$ cat src/rtl/bcd_share_ctrl.sv
// -----------------------------------------------------------------------------
// bcd_share_ctrl
//
// Shares one external combinational binary-to-BCD divider between the
// seconds, minutes and hours requesters. Requests are served round-robin.
// The granted channel's 6-bit value is latched and driven on div_bin. It is
// held there for SETTLE cycles. The divider's two digits are then captured
// into that channel's result register. Values above MAX_VAL are not stored;
// they are reported with range_err instead.
//
// Ports
//   clk, reset            : clock, synchronous active-high reset
//   req[2:0]              : level requests, [0]=sec [1]=min [2]=hour
//   bin_sec/min/hour[5:0] : binary values of the three channels
//   div_bin[5:0]          : operand driven to the divider
//   div_bcd_h/l[3:0]      : tens / units digits returned by the divider
//   ack[2:0]              : one-cycle one-hot completion pulse
//   range_err             : pulses with ack when the operand exceeded MAX_VAL
//   sec/min/hour_bcd[7:0] : {tens,units} result registers
//   busy                  : high whenever a transaction is in progress
// -----------------------------------------------------------------------------
module bcd_share_ctrl #(
    parameter int SETTLE  = 1,
    parameter int MAX_VAL = 59
) (
    input  logic       clk,
    input  logic       reset,
    input  logic [2:0] req,
    input  logic [5:0] bin_sec,
    input  logic [5:0] bin_min,
    input  logic [5:0] bin_hour,
    output logic [5:0] div_bin,
    input  logic [3:0] div_bcd_h,
    input  logic [3:0] div_bcd_l,
    output logic [2:0] ack,
    output logic       range_err,
    output logic [7:0] sec_bcd,
    output logic [7:0] min_bcd,
    output logic [7:0] hour_bcd,
    output logic       busy
);

    // The settle counter loads SETTLE-1 and counts down to zero.
    localparam int            CW       = (SETTLE > 1) ? $clog2(SETTLE) : 1;
    localparam logic [CW-1:0] CNT_LOAD = CW'(SETTLE - 1);
    localparam logic [6:0]    MAX_7    = 7'(MAX_VAL);

    typedef enum logic [1:0] {
        ST_IDLE  = 2'd0,
        ST_GRANT = 2'd1,
        ST_ACK   = 2'd2
    } state_t;

    state_t        state_q, state_d;
    logic [1:0]    ptr_q, ptr_d;
    logic [1:0]    chan_q, chan_d;
    logic [5:0]    operand_q, operand_d;
    logic [CW-1:0] cnt_q, cnt_d;
    logic [2:0]    ack_q, ack_d;
    logic          range_err_q, range_err_d;

    logic          capture;
    logic [1:0]    ptr_p1, ptr_p2, grant;
    logic [5:0]    grant_bin;
    logic          over_max;
    logic [23:0]   bcd_vec;

    function automatic logic [1:0] inc3(input logic [1:0] v);
        return (v == 2'd2) ? 2'd0 : v + 2'd1;
    endfunction

    // Round-robin search: ptr first, then ptr+1, then ptr+2 (mod 3).
    always_comb begin
        ptr_p1 = inc3(ptr_q);
        ptr_p2 = inc3(ptr_p1);
        if (req[ptr_q]) begin
            grant = ptr_q;
        end else if (req[ptr_p1]) begin
            grant = ptr_p1;
        end else begin
            grant = ptr_p2;
        end
        case (grant)
            2'd0:    grant_bin = bin_sec;
            2'd1:    grant_bin = bin_min;
            default: grant_bin = bin_hour;
        endcase
    end

    assign over_max = {1'b0, operand_q} > MAX_7;

    always_comb begin
        state_d     = state_q;
        ptr_d       = ptr_q;
        chan_d      = chan_q;
        operand_d   = operand_q;
        cnt_d       = cnt_q;
        ack_d       = 3'b000;
        range_err_d = 1'b0;
        capture     = 1'b0;
        case (state_q)
            ST_IDLE: begin
                if (|req) begin
                    chan_d    = grant;
                    operand_d = grant_bin;
                    cnt_d     = CNT_LOAD;
                    state_d   = ST_GRANT;
                end
            end
            ST_GRANT: begin
                if (cnt_q == '0) begin
                    // Last settle cycle: the divider output is stable now.
                    ack_d       = 3'b001 << chan_q;
                    range_err_d = over_max;
                    capture     = !over_max;
                    state_d     = ST_ACK;
                end else begin
                    cnt_d = cnt_q - 1'b1;
                end
            end
            ST_ACK: begin
                ptr_d   = inc3(chan_q);
                state_d = ST_IDLE;
            end
            default: state_d = ST_IDLE;
        endcase
    end

    always_ff @(posedge clk) begin
        if (reset) begin
            state_q     <= ST_IDLE;
            ptr_q       <= 2'd0;
            chan_q      <= 2'd0;
            operand_q   <= 6'd0;
            cnt_q       <= '0;
            ack_q       <= 3'b000;
            range_err_q <= 1'b0;
        end else begin
            state_q     <= state_d;
            ptr_q       <= ptr_d;
            chan_q      <= chan_d;
            operand_q   <= operand_d;
            cnt_q       <= cnt_d;
            ack_q       <= ack_d;
            range_err_q <= range_err_d;
        end
    end

    // One result register per channel; written only on a successful capture.
    genvar gi;
    generate
        for (gi = 0; gi < 3; gi++) begin : g_result
            logic [7:0] res_q, res_d;
            always_comb begin
                res_d = res_q;
                if (capture && (chan_q == 2'(gi))) begin
                    res_d = {div_bcd_h, div_bcd_l};
                end
            end
            always_ff @(posedge clk) begin
                if (reset) begin
                    res_q <= 8'h00;
                end else begin
                    res_q <= res_d;
                end
            end
            assign bcd_vec[gi*8 +: 8] = res_q;
        end
    endgenerate

    assign div_bin   = operand_q;
    assign ack       = ack_q;
    assign range_err = range_err_q;
    assign sec_bcd   = bcd_vec[7:0];
    assign min_bcd   = bcd_vec[15:8];
    assign hour_bcd  = bcd_vec[23:16];
    assign busy      = (state_q != ST_IDLE);

endmodule

$ cat config.mk
export PLATFORM = asap7
export DESIGN_NAME = bcd_share_ctrl
export DESIGN_NICKNAME = d
export VERILOG_FILES = /design/src/rtl/bcd_share_ctrl.sv
export SDC_FILE = /design/constraint.sdc
export NUM_CORES = 1
export LEC_CHECK = 0
export BUFFER_PORTS_ARGS = -buffer_cell BUFx2_ASAP7_75t_R
export CORE_ASPECT_RATIO = 1.5
export CORE_MARGIN = 0.5
export CORE_UTILIZATION = 40
export CORNER = TC
export CTS_CLUSTER_DIAMETER = 50
export DETAILED_ROUTE_END_ITERATION = 8
export PLACE_DENSITY = 0.68
export SKIP_LAST_GASP = 1
export SYNTH_ARGS = -nofsm -noshare
export SYNTH_HDL_FRONTEND = slang
export SYNTH_SLANG_ARGS = --single-unit
$ cat constraint.sdc
# times in ps, capacitances in fF
create_clock -name clk -period 210 [get_ports clk]
set_input_delay 52.5 -clock clk [delete_from_list [all_inputs] [get_ports clk]]
set_output_delay 52.5 -clock clk [all_outputs]
set_load 5 [all_outputs]
==> flow_metrics.tcl, run 1 <==
set metrics [dict create \
    m2Wirelength_um 180 \
    hold_viol 0 \
    drive_gt1_share_pct 58.7 \
    grt-ovfl-total 0 \
    dp_slack_ps -27.5 \
    area.growth.synth_to_final_pct 47.2 \
    path_buf_inv 1 \
    setup.worst_path.class "reg -> reg" \
    vias 2148 \
    yosys.cell_types.count 21 \
    start_util_pct 41.0 \
    fin_crit_sh_pct 114 \
    switching_share_pct 30.3 \
    drt-initial-drc-count 17 \
    cp_cell_sequence "INVx2 > AO21x1 > AOI221x1 > AO222x2 > OA211x2" \
    gp_congestion 0.516 \
    path_clk_slew_ps 36 \
    arrival_ps 291 \
    p_int_uw 396 \
    wl_m4_um 32 \
    synth_top_area_share_pct 44.8 \
    synth_area_per_cell_um2 0.132 \
    finalPower_uw 569 \
    fin_ws_ps -29.2 \
    min_path_type "in -> reg" \
    reg2reg_depth 5 \
    synth.cell_area_um2 26.0 \
    slew_viol_final 0 \
    drcViolationCount 0 \
    synth_fp_nets 228 \
    fill_cells 370 \
    grt_pass1_wl_um 800 \
    endpoint "div_bin[4]" \
    setup-violations-final 36 \
    hpwlAfterDp_um 342 \
    grt_pass1_vias 1988 \
    crit_slowest_cell "DFFHQNx1" \
    port-buffer-count 65 \
    first_pass_iters 3 \
    synth_area_leader_cell "DFFHQNx1" \
    grt_use_total_pct 7.38 \
    worstSetupEndpointType "flip-flop" \
    drt_wl_total_um 505 \
    die_x_um 7.59 \
    power_density_nw_per_um2 14800 \
    clock_latency_ps 53 \
    violations "negative setup slack" \
    comb_power_share_pct 33.5 \
    rows 36 \
    finalClockSkew_ps 4.16 \
    coreArea_um2 63.5 \
    pwr-share-seq_pct 45.8 \
    p_leak_nw 40.3 \
    n_antenna_cell 0 \
    cts.path.max_buffers 2 \
    yosysSeqAreaShare_pct 44.8 \
    slew_headroom_pct 76.3 \
    cp_max_fo 7 \
    cp_top_family "compound AO/OA/AOI/OAI gates" \
    synthFlopType "DFFHQNx1" \
    root_buffer "BUFx2" \
    grt_max_degree 35 \
    ios 66 \
    wl_per_cell_um 1.30 \
    m3_length_um 274 \
    yosysMostFrequentCell "INVx1" \
    max_freq_ghz 4.18 \
    min_period_ps 239 \
    tightest_slew_ps 75.9 \
    synthArstFlopShare_pct 0 \
    htreeDepth 2 \
    switching_power_uw 172 \
    start_kind "flip-flop" \
    cts_made_buffers 5 \
    ir_drop_v 0.00378 \
    outcome "finished with violations" \
    slowest_delay_ps 64 \
    rsz0062_at_grt "yes" \
    synth_area_leaders "DFFHQNx1, OA211x2, NAND2x1, INVx1, AO222x2" \
    yosys_warnings 1 \
    ant_nets 0 \
    die_y_um 10.9 \
    ff2ff_setup_slack_ps -29 \
    pwr-share-clk_pct 20.6 \
    tritoncts "done" \
    required_ps 262 \
    syn_inst 197 \
    synthTopCellsByCount "INVx1, DFFHQNx1, NAND2x1" \
    worstSetupPathDepth 5 \
    r2r-end "div_bin[4]" \
    reg2reg_from "ptr_q[1]" \
    finalNetCount 347 \
    cap_viol_max_count 0 \
    synth-seq-cells 40 \
    clock-sinks 40 \
    hold_slack_ps 6.44 \
    die_area_um2 82.5 \
    viasPerCell 5.52 \
    crit_start "ptr_q[1]" \
]
layer usage:
layer | vias to the layer above | share of wire (%) | global-route usage, %
M1 | 895 | - | -
M2 | 1116 | 36 | 14.7
M3 | 105 | 54 | 16.2
M4 | 32 | 6.3 | 2.13
M5 | 0 | 3.4 | 2.75
M6 | 0 | 0 | 0
M7 | - | 0 | 0
placed cells by master, fill, tap and decap left out, drive strengths merged:
master | Yosys | routed
NOR2 | 2 | 2
AOI221 | 1 | 1
NAND2 | 34 | 34
DFFHQN | 40 | 40
AND4 | 3 | 3
OA211 | 32 | 32
AO222 | 6 | 6
OR3 | 1 | 1
BUF | 13 | 132
OR4 | 2 | 2
OR5 | 3 | 3
OAI21 | 1 | 1
INV | 44 | 45
AND3 | 6 | 6
AND2 | 3 | 3
AO21 | 6 | 6
worst register-to-register path, stage by stage, from the launching register on:
cell	delay [ps]
DFFHQNx1	64
INVx2	20
AO21x1	23
AOI221x1	40
AO222x2	59
OA211x2	32
cell type report:
| type | count | area (µm²) | area share [%] |
|---|---|---|---|
| flip-flops and latches | 40 | 11.7 | 30.4 |
| repair buffers | 125 | 11.0 | 28.8 |
| multi-input cells | 100 | 10.8 | 28.2 |
| well taps | 72 | 2.10 | 5.48 |
| inverters | 44 | 2.04 | 5.33 |
| clock buffers | 7 | 0.598 | 1.56 |
| clock inverters | 1 | 0.0729 | 0.190 |
flip-flops by register name, summed over array words and instances, names as in the netlist, 2 cells and up:
name,count
hour_bcd,8
min_bcd,8
sec_bcd,8
div_bin,6
ack,3
chan_q,2
ptr_q,2
state_q,2
worst min path at each step:
stage	start	endpoint	slack, ps	depth (start not counted)
floorplan	reset	state_q[0]	50	1
global placement	reset	state_q[0]	69	2
detailed placement	reset	state_q[0]	70	2
CTS	reset	state_q[0]	5	2
global route	reset	state_q[0]	3	2
finish	reset	state_q[0]	6	2
timing repair:
item	CTS	global route
pin swaps	1	6
resized for setup	17	32
hold buffers	0	0
setup buffers	23	14
cloned	0	2
endpoints found under the setup margin	53	61
endpoints found under the hold margin	0	0
metrics by stage:
step                      cell area [µm²]  util [%]  TNS [ps]  cells
after floorplan                      26.2         -      -360    197
after global placement               33.2      52.3      -301    342
after detailed placement             33.2      52.3      -302    342
after CTS                            36.3      57.1      -410    373
after global routing                 38.3      60.3      -781    389
final                                38.3      60.3      -499    389
power by group through the flow:
| stage | Clock [mW] | Combinational (mW) | Sequential (mW) |
|---|---|---|---|
| 2_1_floorplan | 0 | 0.109 | 0.274 |
| 3_3_place_gp | 0 | 0.148 | 0.273 |
| 3_5_place_dp | 0 | 0.148 | 0.273 |
| 4_1_cts | 0.120 | 0.172 | 0.261 |
| 5_1_grt | 0.126 | 0.198 | 0.262 |
| 6_report | 0.117 | 0.191 | 0.261 |
cells by family after synthesis:
kind of cell | after synthesis | synth area share (%)
AOI/OAI and AO/OA | 46 | 21.6
DFF | 40 | 44.8
buffers and inverters | 57 | 14.6
and+or+nand+nor | 54 | 19.0
(Power assumes the default switching activity.)
==> run 2: changes to the inputs <==
Settings changed: PLACE_DENSITY 0.68 to default, PLACE_DENSITY_LB_ADDON from default to 0.2.
==> flow_metrics.tcl, run 2 (synthesized netlist as in run 1, its figures left out) <==
set metrics [dict create \
    arrival_ps 285 \
    rows 36 \
    worstSetupEndpointType "flip-flop" \
    path_clk_slew_ps 35 \
    drive_gt1_share_pct 56.8 \
    crit_slowest_cell "DFFHQNx1" \
    gp_congestion 0.542 \
    hpwlAfterDp_um 344 \
    slew_viol_final 0 \
    start_kind "flip-flop" \
    place_inst 344 \
    power_density_nw_per_um2 14800 \
    tritoncts "done" \
    final_common_cell "BUFx3" \
    area.growth.synth_to_final_pct 44.1 \
    grt_pass1_wl_um 768 \
    n_antenna_cell 0 \
    drt_wl_total_um 479 \
    rsz0062_at_grt "yes" \
    die_x_um 7.59 \
    cp_max_fo 7 \
    finalClockSkew_ps 4.88 \
    layout_common_cells "BUFx3, BUFx2, DFFHQNx1" \
    first_pass_iters 2 \
    grt_max_degree 35 \
    grt_pass1_vias 1942 \
    min_period_ps 235 \
    clock_latency_ps 53 \
    clock-sinks 40 \
    ios 66 \
    finalNetCount 341 \
    stdcell_count 382 \
    wl_per_cell_um 1.25 \
    viasPerCell 5.36 \
    cp_top_family "compound AO/OA/AOI/OAI gates" \
    die_y_um 10.9 \
    hold_viol 0 \
    die_area_um2 82.5 \
    fin_ws_ps -24.9 \
    outcome "finished with violations" \
    cap_viol_max_count 0 \
    root_buffer "BUFx2" \
    required_ps 260 \
    postCtsHoldBufs 0 \
    dpl_cell_area_um2 33.4 \
    min_path_type "in -> reg" \
    setup-violations-final 35 \
    grt_use_total_pct 7.11 \
    ir_drop_v 0.00301 \
    fin_crit_sh_pct 112 \
    path_buf_inv 1 \
    tightest_slew_ps 76.4 \
    slew_headroom_pct 76.1 \
    start_util_pct 41.0 \
    fill_cells 375 \
    p_leak_nw 38.8 \
    violations "negative setup slack" \
    ant_nets 0 \
    drt-initial-drc-count 28 \
    max_freq_ghz 4.26 \
    coreArea_um2 63.5 \
    cp_cell_sequence "INVx2 > AO21x1 > AOI221x1 > AO222x2 > OA211x2" \
    seq_area_um2 11.7 \
    setup.worst_path.class "reg -> reg" \
    cts.path.max_buffers 2 \
    hold_slack_ps 8.30 \
    cts_made_buffers 5 \
    port-buffer-count 65 \
    grt-ovfl-total 0 \
    drcViolationCount 0 \
    htreeDepth 2 \
    final_core_util_pct 59.0 \
    multiInputGateArea_um2 10.6 \
    slowest_delay_ps 63 \
    fin_area_um2 37.5 \
    vias 2046 \
]
==> run 2: what timing repair did <==
item                                    CTS  global route
pin swaps                                 1             3
endpoints found under the setup margin   37            61
setup buffers                             8            22
resized for setup                        18            24
cloned                                    0             1
==> run 2: worst paths after layout <==
kind | startpoint | to | slack, ps | cells after the start
max reg2reg | ptr_q[1] | div_bin[0] | -25 | 5
min reg2reg | chan_q[0] | ack[2] | 76 | 2
max | ptr_q[1] | div_bin[0] | -25 | 5
min | reset | state_q[0] | 8 | 2
==> run 2: layer usage <==
metal	track usage (%)	wire length [µm]
M7	0	0
M6	0	0
M5	2.60	18
M4	2.69	35
M3	16.2	258
M2	12.8	166
==> run 2: metrics by stage <==
| step | power, mW | TNS, ps | setup slack, ps |
|---|---|---|---|
| after CTS | 0.539 | -363 | -23.1 |
| after global placement | 0.422 | -289 | -24.9 |
| after floorplan | 0.383 | -360 | -23.2 |
| after global routing | 0.571 | -755 | -34.3 |
| after detailed placement | 0.422 | -300 | -26.8 |
| final | 0.554 | -493 | -24.9 |
==> run 2: report_power, final <==
| group | switching, mW | internal [mW] | total [mW] |
|---|---|---|---|
| sequential | 0.0103 | 0.251 | 0.261 |
| clock | 0.0689 | 0.0417 | 0.111 |
| combinational | 0.0852 | 0.0969 | 0.182 |
| total | 0.164 | 0.390 | 0.554 |
==> run 2: layout make-up <==
| cell class | instances | area share [%] |
|---|---|---|
| Multi-Input combinational cell | 100 | 28.3 |
| Tap cell | 72 | 5.60 |
| Inverter | 44 | 5.40 |
| Clock buffer | 7 | 1.59 |
| Timing Repair Buffer | 119 | 28.0 |
| Sequential cell | 40 | 31.1 |
==> run 3: changes to the inputs <==
Settings changed: REMOVE_ABC_BUFFERS from default to 1.
==> flow_metrics.tcl, run 3 (synthesized netlist as in run 1, its figures left out) <==
set metrics [dict create \
    outcome "finished with violations" \
    violations "negative setup slack" \
    fin_tns_setup_ps -581 \
    clock-sinks 40 \
    path_buf_inv 1 \
    die_x_um 7.59 \
    finalClockSkew_ps 5.13 \
    ir_drop_v 0.00315 \
    setup.worst_path.class "reg -> reg" \
    start_util_pct 41.0 \
    first_pass_iters 2 \
    place_inst 344 \
    cts_made_buffers 5 \
    slew_viol_final 0 \
    busiest_layer "M3" \
    layout_common_cells "BUFx3, BUFx2, DFFHQNx1" \
    slowest_delay_ps 63 \
    finalNetCount 339 \
    drt-initial-drc-count 21 \
    grt_pass1_wl_um 787 \
    clock_latency_ps 53 \
    fin_crit_sh_pct 112 \
    power_density_nw_per_um2 15000 \
    grt_use_total_pct 7.41 \
    path_clk_slew_ps 34 \
    port-buffer-count 65 \
    m3_usage_pct 16.3 \
    dp_slack_ps -23.6 \
    start_kind "flip-flop" \
    max_freq_ghz 4.26 \
    vias 2053 \
    arrival_ps 285 \
    ant_nets 0 \
    die_y_um 10.9 \
    tritoncts "done" \
    root_buffer "BUFx2" \
    grt_max_degree 35 \
    hold_slack_ps 5.86 \
    hpwlAfterDp_um 340 \
    cp_top_family "compound AO/OA/AOI/OAI gates" \
    tightest_slew_ps 72.8 \
    fin_ws_ps -24.9 \
    stdcell_count 380 \
    setup-violations-final 35 \
    wl_per_cell_um 1.30 \
    fin_area_um2 37.3 \
    required_ps 260 \
    slew_headroom_pct 77.3 \
    dpl_cell_area_um2 33.3 \
    die_area_um2 82.5 \
    n_antenna_cell 0 \
    finalPower_uw 560 \
    area.growth.synth_to_final_pct 43.4 \
    crit_slowest_cell "DFFHQNx1" \
    grt_pass1_vias 1953 \
    final_core_util_pct 58.8 \
    grt-ovfl-total 0 \
    ios 66 \
    drcViolationCount 0 \
    cp_max_fo 7 \
    rows 36 \
    viasPerCell 5.40 \
    hold_viol 0 \
    rsz0062_at_grt "yes" \
    final_common_cell "BUFx3" \
    drt_wl_total_um 493 \
    min_path_type "in -> reg" \
    min_period_ps 235 \
    worstSetupEndpointType "flip-flop" \
    htreeDepth 2 \
    postCtsHoldBufs 0 \
    p_leak_nw 38.3 \
    coreArea_um2 63.5 \
    use_m4_pct 3.19 \
    gp_congestion 0.552 \
    drive_gt1_share_pct 56.8 \
    cp_cell_sequence "INVx2 > AO21x1 > AOI221x1 > AO222x2 > OA211x2" \
    cap_viol_max_count 0 \
    cts.path.max_buffers 2 \
    m2_usage_pct 13.8 \
]
-- run 3: layer usage --
layer	vias up	wire length (µm)
M3	98	267
M4	26	37
M5	0	15
M1	878	-
M2	1051	172
M6	0	0
M7	-	0
-- run 3: worst register-to-register path: stages, from the launching register on --
cell and delay (ps):
DFFHQNx1 63, INVx2 20, AO21x1 22, AOI221x1 38, AO222x2 58, OA211x2 31
-- run 3: path summary, 6_finish.rpt --
kind | cells past startpoint | startpoint | slack (ps) | end
worst max-delay path | 5 | ptr_q[1] | -25 | div_bin[4]
worst min-delay path | 2 | reset | 6 | state_q[0]
worst max register to register | 5 | ptr_q[1] | -25 | div_bin[4]
worst min register to register | 2 | chan_q[1] | 75 | ack[2]
-- run 3: area by class of cell --
class | instances | area [µm²]
tap | 72 | 2.10
inverter | 44 | 2.01
multi-input combinational | 100 | 10.6
fill | 386 | 26.2
timing repair buffer | 117 | 10.2
sequential | 40 | 11.7
clock buffer | 7 | 0.642
-- run 3: where the power goes --
part	switching, mW	internal, mW	total, mW
clock	0.0685	0.0489	0.117
combinational	0.0858	0.0956	0.181
sequential	0.0104	0.251	0.262
-- run 3: repair_timing --
item,in CTS,in global routing
endpoints found under the setup margin,36,61
resized for setup,19,26
setup buffers,5,22
pin swaps,11,3
cloned,2,0
hold endpoints to repair,0,0
